<file path="src/rtl/onchip_mem_arbiter_if.sv">
// Bus bundle between two Avalon-MM pipelined requesters, the arbiter and a
// single-port on-chip RAM. The arbiter sits on the slave modport; the
// environment (requesters plus RAM) sits on the master modport.
interface onchip_mem_arbiter_if #(
   parameter int unsigned ADDR_W = 13,
   parameter int unsigned DATA_W = 32,
   parameter int unsigned BE_W   = 4
);

   // Requester 0
   logic [ADDR_W-1:0] m0_address;
   logic [BE_W-1:0]   m0_byteenable;
   logic              m0_read;
   logic              m0_write;
   logic [DATA_W-1:0] m0_writedata;
   logic              m0_waitrequest;
   logic [DATA_W-1:0] m0_readdata;
   logic              m0_readdatavalid;

   // Requester 1
   logic [ADDR_W-1:0] m1_address;
   logic [BE_W-1:0]   m1_byteenable;
   logic              m1_read;
   logic              m1_write;
   logic [DATA_W-1:0] m1_writedata;
   logic              m1_waitrequest;
   logic [DATA_W-1:0] m1_readdata;
   logic              m1_readdatavalid;

   // RAM pins
   logic [ADDR_W-1:0] mem_address;
   logic [BE_W-1:0]   mem_byteenable;
   logic              mem_chipselect;
   logic              mem_write;
   logic [DATA_W-1:0] mem_writedata;
   logic              mem_clken;
   logic [DATA_W-1:0] mem_readdata;

   // Arbiter side
   modport slave (
      input  m0_address, m0_byteenable, m0_read, m0_write, m0_writedata,
      output m0_waitrequest, m0_readdata, m0_readdatavalid,
      input  m1_address, m1_byteenable, m1_read, m1_write, m1_writedata,
      output m1_waitrequest, m1_readdata, m1_readdatavalid,
      output mem_address, mem_byteenable, mem_chipselect, mem_write, mem_writedata, mem_clken,
      input  mem_readdata
   );

   // Environment side: requesters and the RAM
   modport master (
      output m0_address, m0_byteenable, m0_read, m0_write, m0_writedata,
      input  m0_waitrequest, m0_readdata, m0_readdatavalid,
      output m1_address, m1_byteenable, m1_read, m1_write, m1_writedata,
      input  m1_waitrequest, m1_readdata, m1_readdatavalid,
      input  mem_address, mem_byteenable, mem_chipselect, mem_write, mem_writedata, mem_clken,
      output mem_readdata
   );

endinterface

</file>
<file path="src/rtl/onchip_mem_arbiter.sv">
// Two-requester round-robin arbiter in front of a single-port on-chip RAM.
// One transfer per clock; read returns are routed by an RD_LAT-deep tag pipe.
// Optional performance counters are built when ONCHIP_MEM_ARB_PERF_EN is defined.
module onchip_mem_arbiter #(
   parameter int unsigned ADDR_W = 13,
   parameter int unsigned DATA_W = 32,
   parameter int unsigned BE_W   = 4,
   parameter int unsigned RD_LAT = 1
) (
   input  logic                clk,
   input  logic                reset,
   onchip_mem_arbiter_if.slave bus
`ifdef ONCHIP_MEM_ARB_PERF_EN
   ,
   input  logic                perf_clear,
   output logic [31:0]         perf_grant0,
   output logic [31:0]         perf_grant1,
   output logic [31:0]         perf_conflict
`endif
);

   localparam int unsigned Tail = RD_LAT - 1;

   logic req0, req1;
   logic gnt0, gnt1;
   logic last_grant_q, last_grant_d;

   logic [ADDR_W-1:0] hold_addr_q, hold_addr_d;
   logic [BE_W-1:0]   hold_be_q, hold_be_d;
   logic [DATA_W-1:0] hold_wdata_q, hold_wdata_d;

   // Tag pipe: valid marks a read in flight, id names its owner (1 = m1)
   logic [RD_LAT-1:0] tag_vld_q, tag_vld_d;
   logic [RD_LAT-1:0] tag_id_q, tag_id_d;
   logic              push_vld;

   // Request decode and grant; both lose while reset is held
   always_comb begin
      req0 = bus.m0_read | bus.m0_write;
      req1 = bus.m1_read | bus.m1_write;
      gnt0 = 1'b0;
      gnt1 = 1'b0;
      if (!reset) begin
         if (req0 && req1) begin
            // last_grant_q = 1 means m1 won last time, so m0 goes now
            gnt0 = last_grant_q;
            gnt1 = ~last_grant_q;
         end else begin
            gnt0 = req0;
            gnt1 = req1;
         end
      end
   end

   // Round-robin pointer follows the winner, holds when idle
   always_comb begin
      last_grant_d = last_grant_q;
      if (gnt1) begin
         last_grant_d = 1'b1;
      end else if (gnt0) begin
         last_grant_d = 1'b0;
      end
   end

   // Stall outputs: everyone waits during reset
   always_comb begin
      bus.m0_waitrequest = reset | (req0 & ~gnt0);
      bus.m1_waitrequest = reset | (req1 & ~gnt1);
   end

   // RAM address/data mux; keep the last granted values when idle
   always_comb begin
      hold_addr_d  = hold_addr_q;
      hold_be_d    = hold_be_q;
      hold_wdata_d = hold_wdata_q;
      if (gnt0) begin
         hold_addr_d  = bus.m0_address;
         hold_be_d    = bus.m0_byteenable;
         hold_wdata_d = bus.m0_writedata;
      end else if (gnt1) begin
         hold_addr_d  = bus.m1_address;
         hold_be_d    = bus.m1_byteenable;
         hold_wdata_d = bus.m1_writedata;
      end
      bus.mem_address    = hold_addr_d;
      bus.mem_byteenable = hold_be_d;
      bus.mem_writedata  = hold_wdata_d;
      bus.mem_chipselect = gnt0 | gnt1;
      bus.mem_write      = (gnt0 & bus.m0_write) | (gnt1 & bus.m1_write);
      bus.mem_clken      = ~reset;
   end

   // Tag pipe shift; a read that is also a write is dropped
   always_comb begin
      push_vld = (gnt0 & bus.m0_read & ~bus.m0_write) | (gnt1 & bus.m1_read & ~bus.m1_write);
      tag_vld_d    = tag_vld_q;
      tag_id_d     = tag_id_q;
      tag_vld_d[0] = push_vld;
      tag_id_d[0]  = gnt1;
      for (int unsigned i = 1; i < RD_LAT; i++) begin
         tag_vld_d[i] = tag_vld_q[i-1];
         tag_id_d[i]  = tag_id_q[i-1];
      end
   end

   // Read return routing; the gate on reset drops reads caught in flight
   always_comb begin
      bus.m0_readdatavalid = ~reset & tag_vld_q[Tail] & ~tag_id_q[Tail];
      bus.m1_readdatavalid = ~reset & tag_vld_q[Tail] & tag_id_q[Tail];
      bus.m0_readdata      = bus.mem_readdata;
      bus.m1_readdata      = bus.mem_readdata;
   end

   // State registers
   always_ff @(posedge clk) begin
      if (reset) begin
         last_grant_q <= 1'b1;
         tag_vld_q    <= '0;
         tag_id_q     <= '0;
         hold_addr_q  <= '0;
         hold_be_q    <= '0;
         hold_wdata_q <= '0;
      end else begin
         last_grant_q <= last_grant_d;
         tag_vld_q    <= tag_vld_d;
         tag_id_q     <= tag_id_d;
         hold_addr_q  <= hold_addr_d;
         hold_be_q    <= hold_be_d;
         hold_wdata_q <= hold_wdata_d;
      end
   end

`ifdef ONCHIP_MEM_ARB_PERF_EN
   logic [31:0] perf_g0_q, perf_g0_d;
   logic [31:0] perf_g1_q, perf_g1_d;
   logic [31:0] perf_cf_q, perf_cf_d;

   // Saturating event counters; clear wins over a coincident event
   always_comb begin
      perf_g0_d = perf_g0_q;
      perf_g1_d = perf_g1_q;
      perf_cf_d = perf_cf_q;
      if (perf_clear) begin
         perf_g0_d = '0;
         perf_g1_d = '0;
         perf_cf_d = '0;
      end else begin
         if (gnt0 && (perf_g0_q != '1)) perf_g0_d = perf_g0_q + 32'd1;
         if (gnt1 && (perf_g1_q != '1)) perf_g1_d = perf_g1_q + 32'd1;
         if (req0 && req1 && (perf_cf_q != '1)) perf_cf_d = perf_cf_q + 32'd1;
      end
   end

   // Counter registers
   always_ff @(posedge clk) begin
      if (reset) begin
         perf_g0_q <= '0;
         perf_g1_q <= '0;
         perf_cf_q <= '0;
      end else begin
         perf_g0_q <= perf_g0_d;
         perf_g1_q <= perf_g1_d;
         perf_cf_q <= perf_cf_d;
      end
   end

   assign perf_grant0   = perf_g0_q;
   assign perf_grant1   = perf_g1_q;
   assign perf_conflict = perf_cf_q;
`endif

endmodule

</file>
<file path="src/flat_wrapper.sv">
// flat-port wrapper written by rule: the top's interface ports become plain ports
module onchip_mem_arbiter_flat 
#(
   parameter int unsigned ADDR_W = 13,
   parameter int unsigned DATA_W = 32,
   parameter int unsigned BE_W   = 4,
   parameter int unsigned RD_LAT = 1
)
  (clk, reset, bus_m0_address, bus_m0_byteenable, bus_m0_read, bus_m0_write, bus_m0_writedata, bus_m0_waitrequest, bus_m0_readdata, bus_m0_readdatavalid, bus_m1_address, bus_m1_byteenable, bus_m1_read, bus_m1_write, bus_m1_writedata, bus_m1_waitrequest, bus_m1_readdata, bus_m1_readdatavalid, bus_mem_address, bus_mem_byteenable, bus_mem_chipselect, bus_mem_write, bus_mem_writedata, bus_mem_clken, bus_mem_readdata);
  onchip_mem_arbiter_if #(.ADDR_W(ADDR_W), .DATA_W(DATA_W), .BE_W(BE_W)) bus_i ();
  input  logic clk;
  input  logic reset;
  input wire logic [$bits(bus_i.m0_address)-1:0] bus_m0_address;
  input wire logic [$bits(bus_i.m0_byteenable)-1:0] bus_m0_byteenable;
  input wire logic [$bits(bus_i.m0_read)-1:0] bus_m0_read;
  input wire logic [$bits(bus_i.m0_write)-1:0] bus_m0_write;
  input wire logic [$bits(bus_i.m0_writedata)-1:0] bus_m0_writedata;
  output wire logic [$bits(bus_i.m0_waitrequest)-1:0] bus_m0_waitrequest;
  output wire logic [$bits(bus_i.m0_readdata)-1:0] bus_m0_readdata;
  output wire logic [$bits(bus_i.m0_readdatavalid)-1:0] bus_m0_readdatavalid;
  input wire logic [$bits(bus_i.m1_address)-1:0] bus_m1_address;
  input wire logic [$bits(bus_i.m1_byteenable)-1:0] bus_m1_byteenable;
  input wire logic [$bits(bus_i.m1_read)-1:0] bus_m1_read;
  input wire logic [$bits(bus_i.m1_write)-1:0] bus_m1_write;
  input wire logic [$bits(bus_i.m1_writedata)-1:0] bus_m1_writedata;
  output wire logic [$bits(bus_i.m1_waitrequest)-1:0] bus_m1_waitrequest;
  output wire logic [$bits(bus_i.m1_readdata)-1:0] bus_m1_readdata;
  output wire logic [$bits(bus_i.m1_readdatavalid)-1:0] bus_m1_readdatavalid;
  output wire logic [$bits(bus_i.mem_address)-1:0] bus_mem_address;
  output wire logic [$bits(bus_i.mem_byteenable)-1:0] bus_mem_byteenable;
  output wire logic [$bits(bus_i.mem_chipselect)-1:0] bus_mem_chipselect;
  output wire logic [$bits(bus_i.mem_write)-1:0] bus_mem_write;
  output wire logic [$bits(bus_i.mem_writedata)-1:0] bus_mem_writedata;
  output wire logic [$bits(bus_i.mem_clken)-1:0] bus_mem_clken;
  input wire logic [$bits(bus_i.mem_readdata)-1:0] bus_mem_readdata;
  assign bus_i.m0_address = bus_m0_address;
  assign bus_i.m0_byteenable = bus_m0_byteenable;
  assign bus_i.m0_read = bus_m0_read;
  assign bus_i.m0_write = bus_m0_write;
  assign bus_i.m0_writedata = bus_m0_writedata;
  assign bus_m0_waitrequest = bus_i.m0_waitrequest;
  assign bus_m0_readdata = bus_i.m0_readdata;
  assign bus_m0_readdatavalid = bus_i.m0_readdatavalid;
  assign bus_i.m1_address = bus_m1_address;
  assign bus_i.m1_byteenable = bus_m1_byteenable;
  assign bus_i.m1_read = bus_m1_read;
  assign bus_i.m1_write = bus_m1_write;
  assign bus_i.m1_writedata = bus_m1_writedata;
  assign bus_m1_waitrequest = bus_i.m1_waitrequest;
  assign bus_m1_readdata = bus_i.m1_readdata;
  assign bus_m1_readdatavalid = bus_i.m1_readdatavalid;
  assign bus_mem_address = bus_i.mem_address;
  assign bus_mem_byteenable = bus_i.mem_byteenable;
  assign bus_mem_chipselect = bus_i.mem_chipselect;
  assign bus_mem_write = bus_i.mem_write;
  assign bus_mem_writedata = bus_i.mem_writedata;
  assign bus_mem_clken = bus_i.mem_clken;
  assign bus_i.mem_readdata = bus_mem_readdata;
  onchip_mem_arbiter #(.ADDR_W(ADDR_W), .DATA_W(DATA_W), .BE_W(BE_W), .RD_LAT(RD_LAT)) u_core (.clk(clk), .reset(reset), .bus(bus_i));
endmodule
</file>
<file path="config.mk">
export PLATFORM = asap7
export DESIGN_NAME = onchip_mem_arbiter_flat
export DESIGN_NICKNAME = d
export VERILOG_FILES = /design/src/rtl/onchip_mem_arbiter_if.sv /design/src/rtl/onchip_mem_arbiter.sv /design/src/flat_wrapper.sv
export SDC_FILE = /design/constraint.sdc
export NUM_CORES = 1
export LEC_CHECK = 0
export ABC_AREA = 1
export BUFFER_PORTS_ARGS = -buffer_cell BUFx4_ASAP7_75t_R
export CORE_MARGIN = 2
export CORE_UTILIZATION = 50
export CORNER = BC
export DETAILED_ROUTE_END_ITERATION = 10
export PLACE_DENSITY_LB_ADDON = 0.25
export SLEW_MARGIN = 0
export SYNTH_ARGS = -nofsm -noshare
export SYNTH_HDL_FRONTEND = slang
export SYNTH_SLANG_ARGS = --single-unit
</file>
<file path="constraint.sdc">
# times in ps, capacitances in fF
create_clock -name clk -period 550 [get_ports clk]
set_input_delay 82.5 -clock clk [delete_from_list [all_inputs] [get_ports clk]]
set_output_delay 82.5 -clock clk [all_outputs]
set_load 1 [all_outputs]
</file>
Word-level counts from Yosys, hierarchy flattened
Cells that the tools add are included.
Cells by class
  reduce and logical (&&, ||, !) cells: 2
  bitwise operators: 25
  muxes and demuxes: 10
Operators by type and width (number)
  2-to-1 mux 32 bit: 2
  2-to-1 mux 13 bit: 2
  AND 1 bit: 11
  2-to-1 mux 4 bit: 2
  NOT 1 bit: 7
  bitwise OR 1 bit: 7
  2-to-1 mux 1 bit: 4
  OR reduction 2 bit: 1
  logical AND 1 bit: 1
Word-level totals
  output and inout bits: 120
  flip-flop bits (word level): 52
  word-level logic and storage cells: 43

Logic depth before layout (Yosys ltp)
Gate-level depths: netlist of run 1.
  word-level depth: 7
  gate-level depth with buffers: 10
  mapped depth without buffers: 6

Worst setup path after synthesis of run 1
Ideal clock, no wire load.
  path kind: input -> output
  start: input reset
  end: output bus_mem_writedata[22]
  path buffers: 4
  stages on the path: 10
  setup slack: 261.0 ps
  required time: 467.5 ps
  arrival: 206.5 ps
  cells stage by stage: BUFx3 -> INVx5 -> OAI21x1 -> BUFx6f -> INVx3 -> BUFx6f -> BUFx6f -> AOI21x1 -> OAI21x1 -> NAND2x1
Between the ends
  longest elaborated chain between the ends: 3
RTL lines
  start, declared: line flat_wrapper.sv:12  | input logic reset;
  2-to-1 mux 1 bit: line onchip_mem_arbiter.sv:43  | if (!reset) begin
  2-to-1 mux 32 bit: line onchip_mem_arbiter.sv:80  | end else if (gnt1) begin
  2-to-1 mux 32 bit *: line onchip_mem_arbiter.sv:76  | if (gnt0) begin
  end, declared: line flat_wrapper.sv:33  | output wire logic [$bits(bus_i.mem_writedata)-1:0] bus_mem_writedata;
Every way passes the cells marked *; elsewhere a longest branch is shown, timed or not.

Worst setup path after layout of run 1
  start: input reset
  end: output bus_mem_byteenable[2]
Between the ends
  longest elaborated chain between the ends: 3
RTL lines
  2-to-1 mux 1 bit: line onchip_mem_arbiter.sv:43
  2-to-1 mux 4 bit: line onchip_mem_arbiter.sv:80
  2-to-1 mux 4 bit *: line onchip_mem_arbiter.sv:76
  end, declared: line flat_wrapper.sv:30  | output wire logic [$bits(bus_i.mem_byteenable)-1:0] bus_mem_byteenable;
Marks and branches as above.

==> results.py, run 1 <==
metrics = {
    "yosys": {
        "yosys-top-cells-count": "NAND2x1 (101), AOI21x1 (99), BUFx2 (87)",
        "synth_top_area_share_pct": 24.5,
        "avgSynthCellArea_um2": 0.118,
        "syn_inst": 526,
        "seq_area_frac_synth_pct": 24.5,
        "yosysUniqueCellTypes": 23,
        "async_reset_ff_share_pct": 0,
        "netlist_area_um2": 61.8,
        "syn_nets": 662,
        "synth_ff_type": "DFFHQNx1",
        "synth_seq_cells": 52,
        "synth_most_common_cell": "NAND2x1",
        "synthTopCellsByArea": "DFFHQNx1 (25%), AOI21x1 (19%), NAND2x1 (14%)",
        "yosys_warnings": 1,
        "yosys.area.top_type": "DFFHQNx1",
    },
    "timing": {
        "drv_slew": 0,
        "hold_violations": 0,
        "tightest_slew_ps": 167,
        "period_minus_slack_ps": 421,
        "fmax_mhz": 2380,
        "skew_ps": 1.36,
        "setup_violations": 0,
        "relSlewSlack_pct": 47.9,
        "hold_slack_ps": 49.8,
        "fin_crit_sh_pct": 76.5,
        "fin_tns_setup_ps": 0,
        "rsz0062_at_grt": "no",
    },
    "final_layout": {
        "utilization_pct": 61.9,
        "stdcell_count": 676,
        "final_net_count": 731,
        "antenna-diode-count": 0,
        "drive_gt1_share_pct": 30.4,
        "area_growth_syn_to_layout_pct": 19.2,
    },
    "clock_network": {
        "cts-buffers-inserted": 5,
        "cts_resized": 0,
        "cts.path.max_buffers": 2,
        "path_clk_slew_ps": 20,
        "postCtsHoldBufs": 0,
        "postCtsSetupRepairBufs": 0,
        "cts_tree": "done",
        "root_buffer": "BUFx4",
        "cts_max_level": 2,
        "cts_sinks": 52,
        "clock_latency_ps": 43,
    },
    "setup_path": {
        "cpPeakStageDelay_ps": 51,
        "crit_path_start_kind": "primary input",
        "required_ps": 468,
        "cpMaxStageDelayCell": "BUFx4",
        "end_kind": "output port",
        "crit_start": "reset",
        "cp.arrival_ps": 338,
        "crit_type": "primary input to output port",
        "cp_max_fo": 51,
        "r2r-start": "u_core.last_grant_q",
        "path_cells": "BUFx4 > INVx5 > OAI21x1 > INVx3 > AOI21x1 > OAI21x1 > NAND2x1 > BUFx4",
    },
    "global_routing": {
        "grt_first_pass_wirelength_um": 2250,
        "track_usage_pct": 7.55,
        "grt_start_max_net_pins": 52,
        "grt_pass1_vias": 4403,
        "grt_overflow": 0,
    },
    "floorplanning": {
        "start_util_pct": 51.9,
        "placementRows": 40,
        "ios": 256,
        "dieArea_um2": 229,
        "fp.dieH_um": 15.1,
        "die_width_um": 15.1,
        "core_um2": 119,
    },
    "placed_design": {
        "dp.cells": 668,
        "io_buffers": 159,
        "gp_congestion": 0.543,
        "dp_hpwl_um": 1110,
    },
    "drt": {
        "dr.pass1.iters": 4,
        "drc": 0,
        "vias": 4467,
        "wl_um": 1430,
        "ant_nets": 0,
        "drt_iter0_drc": 71,
        "vias_per_cell": 6.61,
        "wire_per_inst_um": 2.12,
    },
    "pwr": {
        "power_density_nw_per_um2": 6200,
        "total_leakage_power_nw": 41.2,
        "ir_drop_v": 0.00324,
    },
    "min_path": {
        "min_from": "u_core.hold_addr_q[2]",
        "hold_class": "flip-flop to flip-flop",
    },
    "job": {
        "max_cap_violations": 0,
    },
    "outcome": {
        "status": "completed",
    },
}
==> stage by stage <==
stage / worst slack, ps / area [µm²] / power, W
CTS: 141 / 73.7 / 0.000461
finish: 129 / 73.7 / 0.000457
floorplan: 261 / 61.8 / 0.000320
global route: 121 / 73.7 / 0.000473
global placement: 150 / 72.8 / 0.000380
detailed placement: 145 / 72.8 / 0.000381
==> cell families after synthesis <==
family                 count (synthesis)  share of synthesized area, %
AOI/OAI and AO/OA                    157                          29.6
DFF                                   52                          24.5
buffers and inverters                161                          17.7
and+or+nand+nor                      156                          28.2
==> sequential cells by signal, indices dropped and copies added (netlist names) <==
register             cells
u_core.tag_vld_q         1
u_core.hold_be_q         4
u_core.hold_addr_q      13
u_core.tag_id_q          1
u_core.last_grant_q      1
u_core.hold_wdata_q     32
==> critical path, delay by kind of cell <==
kind            cells  cell delay [ps]
buf+inv             4              143
compound gates      3               57
simple gates        1                8
==> layout make-up <==
class,instances,area [µm²]
well taps,80,2.33
fillers,661,45.3
clock inverters,1,0.0729
multi-input cells,313,35.7
repair buffers,165,16.9
inverters,58,2.67
flip-flops and latches,52,15.2
clock buffers,7,0.816
==> power by group <==
group          internal [W]  switching [W]
clock             0.0000375      0.0000464
combinational     0.0000937       0.000113
sequential         0.000160     0.00000638
==> placed cells by master, fill, tap and decap left out, drive strengths merged <==
master and n:
BUF 172, NAND3 1, DFFHQN 52, AO21 1, AND3 2, INV 59, AO22 1, NOR3 49
AND2 1, OAI21 53, AOI21 99, OAI22 1, NOR2 2, OA21 2, NAND2 101
==> per-layer routing <==
layer	up-vias	routed length [µm]	track usage (%)
M1	1764	-	-
M2	2264	496	14.8
M3	264	615	13.6
M4	139	200	5.47
M5	36	113	3.23
M6	0	6	0.372
M7	-	0	0
==> final timing paths <==
check / depth (start not counted) / endpoint / slack, ps
worst max register to register: 6 / u_core.hold_wdata_q[2] / 333
worst max-delay path: 8 / bus_mem_byteenable[2] / 129
worst min-delay path: 3 / u_core.hold_addr_q[2] / 50
worst min register to register: 3 / u_core.hold_addr_q[2] / 50
(Power assumes the default switching activity.)
==> run 2: changes to the inputs <==
CORE_UTILIZATION = 48   (was 50)
clock period = 420 ps   (was 550 ps; I/O delays follow)
==> run 2 against run 1 <==
  * Combinational power is 30% higher
  * Total power rose by 28%
  * Hold slack worse by 19 ps
  * Clock skew rose by 0.69 ps
  * Sequential share of layout area is 0.057 points lower
  * Critical path depth unchanged
  * Highest routed layer unchanged
  * Register-to-register slack worse by 120 ps
  * Sequential cell count unchanged
  * Routed wire length grew 0.28%
  * Final area is 0.28% higher
  * Global-route usage down 0.22 points
==> results.py, run 2 (synthesized netlist as in run 1, its figures left out) <==
metrics = {
    "pwr": {
        "seqPwrFrac_pct": 37.3,
        "pwr-share-comb_pct": 45.9,
        "power_density_nw_per_um2": 7930,
        "swShare_pct": 36.4,
        "total_leakage_power_nw": 41.2,
        "p_int_w": 0.000373,
        "ir_drop_v": 0.00341,
        "finalPower_w": 0.000586,
        "p_sw_w": 0.000214,
        "p_clk_share_pct": 16.8,
    },
    "setup_path": {
        "ff2ff_setup_slack_ps": 214,
        "reg2reg_depth": 5,
        "cp.arrival_ps": 273,
        "rr_endpoint": "u_core.hold_addr_q[10]",
        "end_kind": "output port",
        "required_ps": 357,
        "cp_max_fo": 50,
        "r2r-start": "u_core.last_grant_q",
        "crit_type": "primary input to output port",
        "crit_path_start_kind": "primary input",
    },
    "placed_design": {
        "gp_congestion": 0.538,
        "dpl-instance-area_um2": 73.1,
        "dp_hpwl_um": 1150,
        "dp.cells": 673,
        "io_buffers": 159,
    },
    "timing": {
        "hold_violations": 0,
        "fin_crit_sh_pct": 79.9,
        "drv_slew": 0,
        "relSlewSlack_pct": 53.5,
        "period_minus_slack_ps": 336,
        "hold_slack_ps": 30.9,
        "setup_violations": 0,
        "tightest_slew_ps": 149,
        "skew_ps": 2.05,
        "fin_tns_setup_ps": 0,
        "fmax_mhz": 2980,
        "rsz0062_at_grt": "no",
    },
    "floorplanning": {
        "placementRows": 41,
        "die_width_um": 15.3,
        "ios": 256,
        "core_um2": 125,
        "fp.dieH_um": 15.3,
        "start_util_pct": 49.5,
        "dieArea_um2": 236,
    },
    "drt": {
        "drc": 0,
        "vias": 4448,
        "vias_per_cell": 6.53,
        "wl_um": 1440,
        "wire_per_inst_um": 2.11,
        "dr.pass1.iters": 4,
        "drt_iter0_drc": 63,
        "ant_nets": 0,
    },
    "clock_network": {
        "postCtsSetupRepairBufs": 0,
        "cts-buffers-inserted": 5,
        "cts_max_level": 2,
        "cts_resized": 0,
        "clock_latency_ps": 43,
        "cts.path.max_buffers": 2,
        "path_clk_slew_ps": 21,
        "cts_sinks": 52,
        "postCtsHoldBufs": 0,
        "cts_tree": "done",
        "root_buffer": "BUFx4",
    },
    "final_layout": {
        "largest_register": "u_core.hold_wdata_q",
        "layout_common_cells": "BUFx4 (164), NAND2x1 (101), AOI21x1 (99), INVx1 (54), OAI21x1 (53)",
        "largest_reg_flops": 32,
        "stdcell_count": 681,
        "final_area_um2": 73.9,
        "reg.largest.list": "u_core.hold_wdata_q: 32 flops, u_core.hold_addr_q: 13 flops, u_core.hold_be_q: 4 flops",
        "area_growth_syn_to_layout_pct": 19.6,
        "nFillCells": 659,
        "drive_gt1_share_pct": 30.7,
        "antenna-diode-count": 0,
        "final_common_cell": "BUFx4",
        "final_net_count": 734,
    },
    "job": {
        "max_cap_violations": 0,
    },
    "min_path": {
        "min_from": "bus_m1_write",
        "hold_class": "primary input to flip-flop",
        "hold_depth": 2,
        "whs_endpoint": "u_core.tag_vld_q",
    },
    "global_routing": {
        "grt_start_max_net_pins": 51,
        "grt_pass1_vias": 4294,
        "track_usage_pct": 7.33,
        "grt_overflow": 0,
        "grt_first_pass_wirelength_um": 2210,
    },
    "outcome": {
        "status": "completed",
    },
}
run 2: per-stage QoR:
step	worst slack, ps	util (%)
3_5_place_dp	98.3	58.5
2_1_floorplan	170	-
6_report	84.5	59.2
4_1_cts	97.3	59.2
3_3_place_gp	99.9	58.5
5_1_grt	81.4	59.2
run 2: worst max-delay path, stage by stage:
cell     delay [ps]
BUFx4            32
INVx5            15
OAI21x1          13
BUFx6f           36
NOR3x1           29
OAI21x1          17
NAND2x1           8
BUFx4            19
run 2: final cells by class:
class                           count  area, µm²  area share, %
Multi-Input combinational cell    313       35.7           48.3
Timing Repair Buffer              168       17.2           23.3
Sequential cell                    52       15.2           20.5
Clock buffer                        8      0.773           1.05
Tap cell                           82       2.39           3.24
Inverter                           58       2.67           3.61
run 2: metal layers:
metal	wire length [µm]	vias to the layer above	part of all wire, %	GRT usage, %
M7	0	-	0	0
M6	3	0	0.21	0.262
M5	170	26	12	4.74
M4	196	175	14	4.66
M3	582	254	41	12.9
M2	485	2223	34	14.0
M1	-	1770	-	-
run 2: worst max path at each step:
| stage | start | to |
|---|---|---|
| 3_3_place_gp | reset | bus_mem_address[0] |
| 3_5_place_dp | reset | bus_mem_writedata[9] |
| 5_1_grt | reset | bus_mem_address[9] |
| 6_report | reset | bus_mem_byteenable[2] |
| 4_1_cts | reset | bus_mem_writedata[9] |
| 2_1_floorplan | reset | bus_mem_writedata[22] |
run 2: power by group through the flow:
stage	Clock (W)	Sequential (W)	Combinational, W
floorplan	0	0.000225	0.000193
global placement	0	0.000226	0.000271
detailed placement	0	0.000226	0.000271
CTS	0.000101	0.000219	0.000272
global route	0.000107	0.000219	0.000282
finish	0.0000985	0.000218	0.000269
==> run 3: changes to the inputs <==
ABC_AREA = 0   (was 1)
CORE_UTILIZATION = 41   (was 48)
clock period = 280 ps   (was 420 ps; I/O delays follow)
==> run 3 against run 2 <==
  * Area after synthesis shrank 18%
  * Register-to-register slack got worse by 120 ps
  * Global-route usage down 0.31 points
  * Sequential share of layout area rose by 3.6 points
  * Critical path type is now flip-flop to output port
  * Largest power group unchanged
==> results.py, run 3 <==
metrics = {
    "setup_path": {
        "required_ps": 238,
        "cp_top_family": "compound AO/OA/AOI/OAI gates",
        "cpPeakStageDelay_ps": 55,
        "end_kind": "output port",
        "cpMaxStageDelayCell": "DFFHQNx2",
        "cp_max_fo": 60,
        "crit_path_start_kind": "flip-flop",
        "critical_path_buf_inv_count": 2,
        "crit_type": "flip-flop to output port",
        "path_cells": "AO221x2 > BUFx6f > OA21x2 > BUFx4",
        "cp.arrival_ps": 234,
    },
    "yosys": {
        "yosys-top-cells-count": "BUFx2 (95), INVx1 (54), DFFHQNx1 (52)",
        "syn_inst": 435,
        "synth_ff_type": "DFFHQNx1",
        "synth_seq_cells": 52,
        "synthTopCellsByArea": "DFFHQNx1 (30%), AO221x1 (14%), BUFx2 (14%)",
        "synth_most_common_cell": "BUFx2",
        "yosys.area.top_type": "DFFHQNx1",
        "syn_nets": 571,
        "seq_area_frac_synth_pct": 29.8,
        "yosysUniqueCellTypes": 20,
        "yosys_warnings": 1,
        "synth_top_area_share_pct": 29.8,
        "netlist_area_um2": 50.8,
        "avgSynthCellArea_um2": 0.117,
        "async_reset_ff_share_pct": 0,
    },
    "pwr": {
        "ir_drop_v": 0.00462,
        "power_density_nw_per_um2": 13300,
        "finalPower_w": 0.000834,
        "total_leakage_power_nw": 36.8,
    },
    "drt": {
        "vias_per_cell": 7.38,
        "drt_iter0_drc": 179,
        "wl_um": 1400,
        "dr.pass1.iters": 4,
        "drc": 0,
        "ant_nets": 0,
        "wire_per_inst_um": 2.39,
        "vias": 4322,
    },
    "global_routing": {
        "grt_start_max_net_pins": 61,
        "grt_pass1_vias": 3909,
        "top_usage_layer": "M2",
        "grt_first_pass_wirelength_um": 2090,
        "grt_use_m2_pct": 14.4,
        "gr-usage-m3_pct": 11.2,
        "use_m4_pct": 6.08,
        "track_usage_pct": 7.03,
        "grt_overflow": 0,
    },
    "clock_network": {
        "postCtsHoldBufs": 0,
        "cts-buffers-inserted": 5,
        "path_clk_slew_ps": 22,
        "cts_max_level": 2,
        "cts_sinks": 52,
        "clock_latency_ps": 43,
        "cts.path.max_buffers": 2,
        "cts_tree": "done",
        "root_buffer": "BUFx4",
    },
    "final_layout": {
        "antenna-diode-count": 0,
        "layout_common_cells": "BUFx4 (164), INVx1 (54), AND3x1 (51), OA211x2 (51), DFFHQNx1 (51)",
        "largest_register": "u_core.hold_wdata_q",
        "final_net_count": 641,
        "largest_reg_flops": 32,
        "final_common_cell": "BUFx4",
        "reg.largest.list": "u_core.hold_wdata_q: 32 flops, u_core.hold_addr_q: 13 flops, u_core.hold_be_q: 4 flops",
        "area_growth_syn_to_layout_pct": 23.6,
        "drive_gt1_share_pct": 57.1,
    },
    "floorplanning": {
        "ios": 256,
        "die_width_um": 15.1,
        "core_um2": 120,
        "start_util_pct": 42.5,
        "placementRows": 40,
        "dieArea_um2": 229,
        "fp.dieH_um": 15.1,
    },
    "timing": {
        "hold_violations": 0,
        "setup_slack_ps": 3.67,
        "tightest_slew_ps": 101,
        "drv_slew": 0,
        "period_minus_slack_ps": 276,
        "fmax_mhz": 3620,
        "fin_tns_setup_ps": 0,
        "rsz0062_at_grt": "no",
        "hold_slack_ps": 11.3,
        "fin_crit_sh_pct": 98.7,
        "relSlewSlack_pct": 68.4,
        "skew_ps": 2.00,
        "setup_violations": 0,
    },
    "outcome": {
        "status": "completed",
    },
    "placed_design": {
        "pre_cts_slack_ps": 34.9,
        "gp_congestion": 0.535,
        "dp_hpwl_um": 1050,
        "io_buffers": 159,
    },
    "min_path": {
        "hold_class": "primary input to flip-flop",
    },
    "job": {
        "max_cap_violations": 0,
    },
}
==> run 3: final cells by class <==
cell class,count,area [µm²]
clock buffers,8,0.773
inverters,56,2.54
fillers,653,56.7
multi-input cells,218,24.5
repair buffers,172,17.5
flip-flops and latches,52,15.2
well taps,80,2.33
==> run 3: final timing paths <==
path	from	to	slack (ps)	cells past startpoint
setup / recovery	u_core.last_grant_q	bus_mem_writedata[10]	4	4
hold / removal	reset	u_core.tag_vld_q	11	2
setup reg to reg	u_core.last_grant_q	u_core.hold_wdata_q[5]	97	5
hold reg to reg	u_core.last_grant_q	u_core.last_grant_q	67	2
==> run 3: power by group <==
part / switching (W) / internal, W
combinational: 0.000133 / 0.000229
sequential: 0.00000893 / 0.000317
clock: 0.0000856 / 0.0000608
==> run 3: metrics by stage <==
stage	cell area (µm²)	utilization (%)	instances
5_1_grt	62.8	52.5	586
2_1_floorplan	50.8	-	435
3_3_place_gp	62.0	51.8	577
3_5_place_dp	62.0	51.8	577
4_1_cts	62.7	52.5	585
6_report	62.8	52.5	586
==> run 3: repair_timing <==
item / in CTS / in global routing
setup endpoints to repair: 41 / 44
setup buffers: 0 / 1
gates resized for setup: 1 / 0
==> run 3: cells by family (layout without fill, tap and decap cells) <==
logic type | count (synthesis) | in the layout | share of synthesized area, %
buffers and inverters | 165 | 236 | 21.9
AOI/OAI and AO/OA | 157 | 157 | 37.6
DFF | 52 | 52 | 29.8
and+or+nand+nor | 61 | 61 | 10.7
==> run 3: routing by layer <==
layer | up-vias | routed length (µm)
M1 | 1640 | -
M2 | 2165 | 479
M3 | 333 | 553
M4 | 163 | 251
M5 | 21 | 112
M6 | 0 | 2
M7 | - | 0
